==> config.mk <==
export PLATFORM = asap7
export DESIGN_NAME = dmem_responder
export DESIGN_NICKNAME = d
export VERILOG_FILES = /design/src/rtl/dmem_responder_pkg.sv /design/src/rtl/dmem_responder_array.sv /design/src/rtl/dmem_responder.sv
export SDC_FILE = /design/constraint.sdc
export NUM_CORES = 1
export LEC_CHECK = 0
export ABC_CLOCK_PERIOD_IN_PS = 440
export BUFFER_PORTS_ARGS = -buffer_cell BUFx2_ASAP7_75t_R
export CAP_MARGIN = 20
export CORE_MARGIN = 0.75
export CORE_UTILIZATION = 28
export CORNER = BC
export DETAILED_ROUTE_END_ITERATION = 6
export PLACE_DENSITY = 0.52
export SYNTH_ARGS = -nofsm -noshare
export SYNTH_HDL_FRONTEND = slang
export SYNTH_HIERARCHICAL = 1
export SYNTH_MINIMUM_KEEP_SIZE = 0
export SYNTH_SLANG_ARGS = --single-unit
==> constraint.sdc <==
# times in ps, capacitances in fF
create_clock -name i_clk -period 440 [get_ports i_clk]
set_clock_uncertainty 10 [all_clocks]
set_input_delay 132 -clock i_clk [delete_from_list [all_inputs] [get_ports i_clk]]
set_output_delay 132 -clock i_clk [all_outputs]
set_load 2 [all_outputs]
==> src/rtl/dmem_responder_pkg.sv <==
// Shared encodings for the data-memory responder; the core's stall logic
// imports the same state and op types.
package dmem_responder_pkg;

  typedef enum logic [1:0] {
    ST_IDLE = 2'd0,
    ST_BUSY = 2'd1,
    ST_RESP = 2'd2
  } dmem_state_e;

  typedef enum logic {
    OP_RD = 1'b0,
    OP_WR = 1'b1
  } dmem_op_e;

  // Latency counter width: one spare bit above what the longest latency needs.
  function automatic int cnt_width(input int rd_lat, input int wr_lat);
    int max_lat;
    max_lat = (rd_lat > wr_lat) ? rd_lat : wr_lat;
    return $clog2(max_lat) + 1;
  endfunction

endpackage

==> src/rtl/dmem_responder_array.sv <==
// Word storage for the responder: synchronous write, registered read port,
// whole array and read register cleared synchronously on reset.
module dmem_resp_array
  import dmem_responder_pkg::*;
#(
  parameter int DATA_W = 16,
  parameter int ADDR_W = 3,
  parameter int DEPTH  = 8
) (
  input  logic              clk,
  input  logic              rst_n,
  input  logic              we,
  input  logic [ADDR_W-1:0] waddr,
  input  logic [DATA_W-1:0] wdata,
  input  logic              re,
  input  logic [ADDR_W-1:0] raddr,
  output logic [DATA_W-1:0] rdata
);

  logic [DATA_W-1:0] mem_r [DEPTH];

  // Storage and read register; rdata holds its value between reads.
  always_ff @(posedge clk) begin
    if (!rst_n) begin
      for (int i = 0; i < DEPTH; i++) begin
        mem_r[i] <= '0;
      end
      rdata <= '0;
    end else begin
      if (we) begin
        mem_r[waddr] <= wdata;
      end
      if (re) begin
        rdata <= mem_r[raddr];
      end
    end
  end

endmodule

==> src/rtl/dmem_responder.sv <==
// Memory-side end of the core's load/store port: one request at a time,
// fixed read/write latency, single-cycle response pulses.
module dmem_responder
  import dmem_responder_pkg::*;
#(
  parameter int DATA_W = 16,
  parameter int ADDR_W = 3,
  parameter int DEPTH  = 8,
  parameter int RD_LAT = 2,
  parameter int WR_LAT = 1
) (
  input  logic              i_clk,
  input  logic              i_rst_n,
  input  logic              i_req_rd,
  input  logic              i_req_wr,
  input  logic [ADDR_W-1:0] i_addr,
  input  logic [DATA_W-1:0] i_wdata,
  output logic              o_ready,
  output logic              o_rvalid,
  output logic [DATA_W-1:0] o_rdata,
  output logic              o_wack,
  output logic              o_err
);

  localparam int CNT_W = cnt_width(RD_LAT, WR_LAT);
  localparam logic [CNT_W-1:0] RD_LOAD = CNT_W'(RD_LAT - 1);
  localparam logic [CNT_W-1:0] WR_LOAD = CNT_W'(WR_LAT - 1);

  dmem_state_e       state_r;
  dmem_state_e       state_s;
  logic [CNT_W-1:0]  cnt_r;
  logic [CNT_W-1:0]  cnt_s;
  dmem_op_e          op_r;
  logic [ADDR_W-1:0] addr_r;
  logic [DATA_W-1:0] wdata_r;
  logic              accept_s;
  logic              illegal_s;
  logic              commit_s;
  logic              ready_r;
  logic              rvalid_r;
  logic              wack_r;
  logic              err_r;

  // Next-state, latency countdown and per-cycle strobes.
  always_comb begin
    state_s   = state_r;
    cnt_s     = cnt_r;
    accept_s  = 1'b0;
    illegal_s = 1'b0;
    commit_s  = 1'b0;
    case (state_r)
      ST_IDLE, ST_RESP: begin
        if (i_req_rd ^ i_req_wr) begin
          accept_s = 1'b1;
          state_s  = ST_BUSY;
          cnt_s    = i_req_wr ? WR_LOAD : RD_LOAD;
        end else if (i_req_rd & i_req_wr) begin
          illegal_s = 1'b1;
          state_s   = ST_IDLE;
        end else begin
          state_s = ST_IDLE;
        end
      end
      ST_BUSY: begin
        if (cnt_r == '0) begin
          state_s  = ST_RESP;
          commit_s = 1'b1;
        end else begin
          cnt_s = cnt_r - CNT_W'(1);
        end
      end
      default: begin
        state_s = ST_IDLE;
      end
    endcase
  end

  // State, counter, request capture and registered response flags.
  always_ff @(posedge i_clk) begin
    if (!i_rst_n) begin
      state_r  <= ST_IDLE;
      cnt_r    <= '0;
      op_r     <= OP_RD;
      addr_r   <= '0;
      wdata_r  <= '0;
      ready_r  <= 1'b1;
      rvalid_r <= 1'b0;
      wack_r   <= 1'b0;
      err_r    <= 1'b0;
    end else begin
      state_r  <= state_s;
      cnt_r    <= cnt_s;
      ready_r  <= (state_s != ST_BUSY);
      rvalid_r <= commit_s & (op_r == OP_RD);
      wack_r   <= commit_s & (op_r == OP_WR);
      err_r    <= illegal_s;
      if (accept_s) begin
        op_r    <= i_req_wr ? OP_WR : OP_RD;
        addr_r  <= i_addr;
        wdata_r <= i_wdata;
      end
    end
  end

  dmem_resp_array #(
    .DATA_W (DATA_W),
    .ADDR_W (ADDR_W),
    .DEPTH  (DEPTH)
  ) u_array (
    .clk   (i_clk),
    .rst_n (i_rst_n),
    .we    (commit_s & (op_r == OP_WR)),
    .waddr (addr_r),
    .wdata (wdata_r),
    .re    (commit_s & (op_r == OP_RD)),
    .raddr (addr_r),
    .rdata (o_rdata)
  );

  assign o_ready  = ready_r;
  assign o_rvalid = rvalid_r;
  assign o_wack   = wack_r;
  assign o_err    = err_r;

endmodule
=== Word level (Yosys, flattened, before mapping) ===
Memory sizes are Yosys's and may differ from the RTL's. A register that Yosys moved wholly into a read port is not among the register bits.
Cells that the tools add are included.

* Flip-flop bits (word level): 28
* RAM bits: 128
* Memories: 1

{| class="wikitable"
|+ Memory list
! memory !! depth !! bits a word !! read ports !! clocked after memory_dff !! wr ports !! line !! text
|-
| u_array.mem_r || 8 || 16 || 1 || 1 || 8 || dmem_responder_array.sv:20 || <nowiki>logic [DATA_W-1:0] mem_r [DEPTH];</nowiki>
|}

* $add $sub $neg: 1
* Equal/unequal tests: 5
* Muxes and demuxes: 20
* Bitwise logic cells: 7
* Reductions and logical operators: 8

{| class="wikitable"
|+ Operators with widths
! kind !! number
|-
| two-way mux 16 bit || 1
|-
| OR reduction 16 bit || 1
|-
| two-way mux 1 bit || 13
|-
| case mux 2 bit (2 select lines) || 2
|-
| two-way mux 2 bit || 3
|-
| zero test 2 bit || 2
|-
| != test 2 bit (second input constant) || 2
|-
| bitwise AND 1 bit || 3
|-
| two-way mux 3 bit || 1
|-
| inverter 1 bit || 3
|-
| AND reduction 3 bit || 1
|-
| OR reduction 3 bit || 1
|-
| equality test 2 x 1 -> 1 bit (second input constant) || 1
|-
| equality test 2 bit (second input constant) || 1
|-
| != test 2 x 1 -> 1 bit (second input constant) || 1
|-
| nonzero test 2 bit || 1
|-
| OR reduction 2 bit || 1
|-
| subtractor 2 x 1 -> 2 bit (second input constant) || 1
|-
| zero test 1 bit || 1
|-
| XOR 1 bit || 1
|}

=== Depth between registers and ports, before layout ===
Gate-level depths: netlist of run 1.

* Word-level depth: 9
* Mapped depth: 8
* Mapped depth without buffers: 7

=== Modules after synthesis ===
Netlist of run 1, hierarchy kept.

{| class="wikitable"
|+ Modules (own cells, without submodules)
! module !! instances !! cells an instance !! area each (µm²)
|-
| dmem_resp_array || 1 || 821 || 98.634
|-
| dmem_responder || 1 || 127 || 16.563
|}

=== Least setup slack after synthesis of run 1 ===
Ideal clock, no wire load.

* Path kind: input -> register
* Start point: input port i_rst_n
* End point: memory u_array.mem_r[1][2]
* Setup time: 15.1 ps
* Data arrival time: 225.5 ps
* Required time: 414.9 ps
* Slack: 189.5 ps
* Stages on the path: 6
* Path buffers: 2
* Cell sequence: BUFx6f -> AND3x4 -> NAND2x2 -> BUFx6f -> AND3x1 -> AO21x2

{| class="wikitable"
|+ RTL lines
! element !! line !! text
|-
| start, declared || dmem_responder.sv:13 || <nowiki>input logic i_rst_n,</nowiki>
|-
| end, declared || dmem_responder_array.sv:20 ||
|}

==> results of run 1 <==
==> cells by family (layout without fill, tap and decap cells) <==
logic type      after synthesis  count (layout)  synth area share (%)
xor+xnor                      1               1                 0.152
flops                       172             172                  43.5
buf+inv                     241             257                  12.2
fa+ha+maj                     1               1                 0.114
compound gates              301             301                  25.5
simple gates                232             232                  18.5
==> worst min-delay path by stage <==
stage | from | end | slack [ps] | cells after the start
floorplan | cnt_r[1]$_SDFFE_PN0P_ | state_r[1]$_SDFF_PN0_ | 32 | 1
global placement | cnt_r[1]$_SDFFE_PN0P_ | state_r[1]$_SDFF_PN0_ | 34 | 1
detailed placement | cnt_r[1]$_SDFFE_PN0P_ | state_r[1]$_SDFF_PN0_ | 35 | 1
CTS | cnt_r[1]$_SDFFE_PN0P_ | state_r[1]$_SDFF_PN0_ | 35 | 1
global route | cnt_r[1]$_SDFFE_PN0P_ | state_r[1]$_SDFF_PN0_ | 36 | 1
finish | cnt_r[1]$_SDFFE_PN0P_ | state_r[1]$_SDFF_PN0_ | 35 | 1
==> cells in the final DEF (no fill, tap or decap), types with 5 or more instances in the layout <==
cell,n
AO21x1,194
INVx1,174
DFFHQNx1,172
AND3x1,132
NOR2x1,70
BUFx2,43
OA21x2,35
AO21x2,34
OA211x2,20
BUFx10,16
AO222x2,16
AND2x2,8
BUFx3,5
==> cell type report <==
cell class / count / area, µm²
Clock inverter: 6 / 0.831
Multi-Input combinational cell: 535 / 51.0
Tap cell: 148 / 4.32
Clock buffer: 26 / 5.85
Sequential cell: 172 / 50.2
Timing Repair Buffer: 48 / 3.72
Fill cell: 1846 / 281
Inverter: 177 / 7.84
==> worst max-delay path, delay by kind of cell <==
| family | cells | cell delay [ps] |
|---|---|---|
| buf+inv | 1 | 30 |
| compound gates | 1 | 31 |
| simple gates | 3 | 101 |
==> flip-flops by register name, indices dropped and copies added (netlist names) <==
signal and flops:
u_array/mem_r 128, cnt_r 2, o_rvalid 1, o_wack 1
addr_r 3, u_array/rdata 16, o_err 1, op_r 1
state_r 2, wdata_r 16, o_ready 1
==> stage by stage <==
| step | std cells | setup slack (ps) | power [µW] | hold slack, ps | util, % |
|---|---|---|---|---|---|
| after global routing | 1112 | 161 | 1440 | 36.3 | 30.6 |
| after floorplan | 948 | 189 | 773 | 32.4 | - |
| after detailed placement | 1080 | 106 | 789 | 34.8 | 28.9 |
| final | 1112 | 170 | 1400 | 35.0 | 30.6 |
| after global placement | 1080 | 113 | 789 | 34.1 | 28.9 |
| after CTS | 1112 | 168 | 1410 | 35.2 | 30.6 |
==> power by group through the flow <==
stage          Combinational (µW)  Clock [µW]  Sequential [µW]
3_5_place_dp                  151           0              638
2_1_floorplan                 135           0              637
6_report                      149         634              619
3_3_place_gp                  151           0              638
4_1_cts                       151         639              619
5_1_grt                       159         658              618
==> per-layer routing <==
metal | GRT usage (%) | vias up | share of wire, %
M7 | 0 | - | 0
M6 | 0 | 0 | 0
M5 | 1.14 | 0 | 0.87
M4 | 1.66 | 18 | 7.4
M3 | 10.1 | 339 | 41
M2 | 17.2 | 4245 | 51
M1 | - | 3145 | -
==> results.py, run 1 <==
metrics = {
    "status": {
        "status": "complete, no violations",
    },
    "placed_design": {
        "place_congestion": 0.536,
        "port_buffers": 42,
        "hpwlAfterDp_um": 1600,
        "place_area_um2": 117,
    },
    "pwr": {
        "leakage_uw": 0.0838,
        "swShare_pct": 25.0,
        "pwr-share-comb_pct": 10.6,
        "p_seq_share_pct": 44.2,
        "p_sw_uw": 350,
        "p_int_uw": 1050,
        "powerDensity_nw_per_um2": 11300,
        "clock_power_share_pct": 45.2,
        "ir_drop_v": 0.00383,
    },
    "final_layout": {
        "antennaDiodeCount": 0,
        "design_area_um2": 124,
        "nNetsFinal": 974,
        "area_growth_pct": 7.39,
        "drive_gt1_share_pct": 22.2,
    },
    "worst_setup_path": {
        "reg2reg_slack_ps": 176,
        "r2r-end": "u_array/rdata[10]$_SDFFE_PN0P_",
        "cp.required_ps": 486,
        "arrival_ps": 316,
        "crit_path_max_incr_delay_ps": 49,
        "crit_path_max_fanout": 48,
        "reg2reg_depth": 6,
        "startpoint_type": "primary input",
        "rr_startpoint": "state_r[0]$_SDFF_PN0_",
        "critPathLaunch": "i_rst_n",
        "crit_chain": "BUFx3 > NAND2x2 > NOR2x1 > AND3x1 > AO21x2",
        "end_kind": "flop",
        "crit_end": "u_array/mem_r[4][12]$_SDFFCE_PN0P_",
        "crit_type": "in -> reg",
        "cpMaxStageDelayCell": "AND3x1",
    },
    "routing": {
        "first_pass_iters": 5,
        "wl_m4_um": 178,
        "drtIter0Drc": 260,
        "via_per_inst": 6.97,
        "wire_per_inst_um": 2.17,
        "route.detailed.drc": 0,
        "vias": 7747,
        "wl_m2_um": 1220,
        "wl_m3_um": 990,
        "routed_wl_um": 2410,
        "ant_nets": 0,
    },
    "synth": {
        "synth-main-ff-cell": "DFFHQNx1",
        "ys_ff_latch": 172,
        "synth.distinct_cells": 29,
        "synth_warnings": 33,
        "yosysTopAreaCellShare_pct": 43.5,
        "synth.most_common_cell": "AO21x1",
        "syn_area_um2": 115,
        "syn_nets": 971,
        "synth_top_cells_by_count": "194 x AO21x1, 175 x INVx1, 172 x DFFHQNx1, 132 x AND3x1, 70 x NOR2x1",
        "async_flop_share_pct": 0,
        "syn_inst": 948,
        "synth_seq_area_share_pct": 43.5,
        "synth_area_leaders": "DFFHQNx1 44%, AO21x1 15%, AND3x1 10%",
        "avgSynthCellArea_um2": 0.122,
        "synth_top_area_cell": "DFFHQNx1",
    },
    "clock_tree": {
        "cts_tree": "done",
        "htree_num_levels": 4,
        "root_buffer": "BUFx4",
        "cts-hold-fix-buffers": 0,
        "cts_setup_buffers": 0,
        "clk_latency_ps": 63,
        "path_clk_slew_ps": 14,
        "ctsResizeCount": 0,
        "clkSinkCount": 172,
        "numCtsBuffers": 17,
        "cts_buffer_depth": 2,
    },
    "floorplan": {
        "num_rows": 74,
        "core_um2": 405,
        "fp.dieW_um": 21.8,
        "die_h_um": 21.8,
        "io_pins": 43,
        "die_area_um2": 474,
        "initial_utilization_pct": 28.5,
    },
    "timing": {
        "max_slew_margin_pct": 59.2,
        "drv_slew": 0,
        "worst_slew_pin_slew_ps": 131,
        "fmax_ghz": 3.71,
        "finalCritPeriodShare_pct": 61.3,
        "hold_violations": 0,
        "rsz0062_at_grt": "false",
        "min_period_ps": 270,
        "setup_viol": 0,
        "finalSetupTns_ps": 0,
    },
    "worst_hold_path": {
        "hold_class": "reg -> reg",
    },
    "run": {
        "drv_cap": 0,
    },
    "grt": {
        "grt_overflow": 0,
        "grt_max_degree": 73,
        "first_global_vias": 6633,
        "grt_pass1_wl_um": 3690,
        "grt_usage_pct": 6.10,
    },
}
Power figures use the tool's default switching activity.
==> run 2, diff against run 1 <==
--- a/config.mk
+++ b/config.mk
@@ -5,7 +5,7 @@
 export SDC_FILE = /design/constraint.sdc
 export NUM_CORES = 1
 export LEC_CHECK = 0
-export ABC_CLOCK_PERIOD_IN_PS = 440
+export ABC_CLOCK_PERIOD_IN_PS = 256
 export BUFFER_PORTS_ARGS = -buffer_cell BUFx2_ASAP7_75t_R
 export CAP_MARGIN = 20
 export CORE_MARGIN = 0.75
==> constraint.sdc (replaced) <==
# times in ps, capacitances in fF
create_clock -name i_clk -period 256 [get_ports i_clk]
set_clock_uncertainty 10 [all_clocks]
set_input_delay 76.8 -clock i_clk [delete_from_list [all_inputs] [get_ports i_clk]]
set_output_delay 76.8 -clock i_clk [all_outputs]
set_load 2 [all_outputs]
==> run 2 against run 1 <==
Effect of this change:
- die area stayed put
- sequential power is 71% higher
- total power is 59% higher
- setup slack worse by 160 ps
- critical path type is now reg -> reg
==> results.py, run 2 (same netlist as run 1, synthesis figures left out) <==
metrics = {
    "worst_setup_path": {
        "end_kind": "flop",
        "cp.required_ps": 305,
        "crit_path_max_fanout": 16,
        "arrival_ps": 292,
        "startpoint_type": "flop",
        "crit_type": "reg -> reg",
    },
    "routing": {
        "route.detailed.drc": 0,
        "drtIter0Drc": 182,
        "via_per_inst": 6.97,
        "vias": 7853,
        "wl_m3_um": 1090,
        "ant_nets": 0,
        "wire_per_inst_um": 2.22,
        "first_pass_iters": 4,
        "routed_wl_um": 2500,
        "wl_m4_um": 182,
        "wl_m2_um": 1210,
    },
    "grt": {
        "first_global_vias": 6762,
        "grt_max_degree": 50,
        "grt_overflow": 0,
        "grt_usage_pct": 6.31,
        "grt_pass1_wl_um": 3820,
        "gr-usage-m2_pct": 16.8,
        "use_m3_pct": 11.3,
        "m4_usage_pct": 1.66,
        "grt.busiest_layer": "M2",
    },
    "timing": {
        "finalCritPeriodShare_pct": 94.9,
        "min_period_ps": 243,
        "rsz0062_at_grt": "false",
        "drv_slew": 0,
        "finalSetupTns_ps": 0,
        "max_slew_margin_pct": 68.1,
        "worst_slew_pin_slew_ps": 102,
        "fmax_ghz": 4.12,
        "fin_hold_ws_ps": 14.7,
        "hold_violations": 0,
        "setup_viol": 0,
    },
    "clock_tree": {
        "path_clk_slew_ps": 16,
        "cts-hold-fix-buffers": 0,
        "cts_buffer_depth": 2,
        "cts_tree": "done",
        "root_buffer": "BUFx4",
        "htree_num_levels": 4,
        "numCtsBuffers": 17,
        "ctsResizeCount": 0,
        "clk_latency_ps": 68,
        "clkSinkCount": 172,
        "cts_setup_buffers": 0,
    },
    "final_layout": {
        "fillCellCount": 1895,
        "final_common_cell": "AO21x1",
        "antennaDiodeCount": 0,
        "top_register": "u_array/mem_r",
        "largest_reg_flops": 128,
        "reg_top3": "u_array/mem_r x128, u_array/rdata x16, wdata_r x16",
        "area_growth_pct": 7.97,
        "drive_gt1_share_pct": 23.3,
        "fin_cells": 1126,
        "nNetsFinal": 988,
        "layout_common_cells": "194 x AO21x1, 174 x INVx1, 172 x DFFHQNx1, 132 x AND3x1, 70 x NOR2x1",
    },
    "floorplan": {
        "initial_utilization_pct": 28.5,
        "io_pins": 43,
        "core_um2": 405,
        "die_h_um": 21.8,
        "die_area_um2": 474,
        "num_rows": 74,
        "fp.dieW_um": 21.8,
    },
    "status": {
        "status": "complete, no violations",
    },
    "placed_design": {
        "hpwlAfterDp_um": 1660,
        "placed_cells": 1094,
        "place_congestion": 0.527,
        "port_buffers": 42,
    },
    "pwr": {
        "ir_drop_v": 0.00537,
        "powerDensity_nw_per_um2": 17900,
        "leakage_uw": 0.0836,
    },
    "worst_hold_path": {
        "hold_class": "in -> reg",
    },
    "run": {
        "drv_cap": 0,
    },
}
[run 2: critical path, stage by stage, from the launching register on]
cell and delay, ps:
DFFHQNx1 39, INVx1 13, AND2x2 22, AND4x1 32, BUFx3 20, NAND3x2 10
OR3x2 42, AND3x1 22, AO21x1 15
[run 2: final timing paths]
path	end	slack, ps	cells past startpoint	startpoint
max reg2reg	u_array/mem_r[5][9]$_SDFFCE_PN0P_	13	8	state_r[0]$_SDFF_PN0_
min reg2reg	state_r[1]$_SDFF_PN0_	33	1	cnt_r[1]$_SDFFE_PN0P_
max	u_array/mem_r[5][9]$_SDFFCE_PN0P_	13	8	state_r[0]$_SDFF_PN0_
min	o_err$_SDFF_PP0_	15	2	i_req_wr
[run 2: through the flow]
step / total power (µW) / util [%] / area, µm² / worst slack [ps]
final: 2220 / 30.7 / 124 / 13.0
after CTS: 2240 / 30.7 / 124 / 18.4
after detailed placement: 1370 / 29.3 / 118 / 17.6
after floorplan: 1330 / - / 115 / 7.87
after global routing: 2280 / 30.7 / 124 / 6.28
after global placement: 1370 / 29.3 / 118 / 17.6
[run 2: routing by layer]
layer  share of wire, %  up-vias
M6                    0        0
M5                  1.0        0
M3                   43      328
M7                    0        -
M4                  7.3       22
M2                   48     4331
M1                    -     3172
[run 2: cell type report]
| class | count | area, µm² | area share, % |
|---|---|---|---|
| Inverter | 177 | 7.84 | 6.31 |
| Tap cell | 148 | 4.32 | 3.47 |
| Clock inverter | 14 | 2.41 | 1.93 |
| Clock buffer | 18 | 3.48 | 2.80 |
| Multi-Input combinational cell | 535 | 51.0 | 41.0 |
| Timing Repair Buffer | 62 | 5.18 | 4.16 |
| Sequential cell | 172 | 50.2 | 40.3 |
[run 2: report_power, final]
part / total (µW) / internal [µW] / switching (µW) / leakage (µW)
registers: 1060 / 1050 / 8.79 / 0.0282
clock network: 891 / 427 / 464 / 0.00458
logic: 270 / 96.5 / 174 / 0.0508
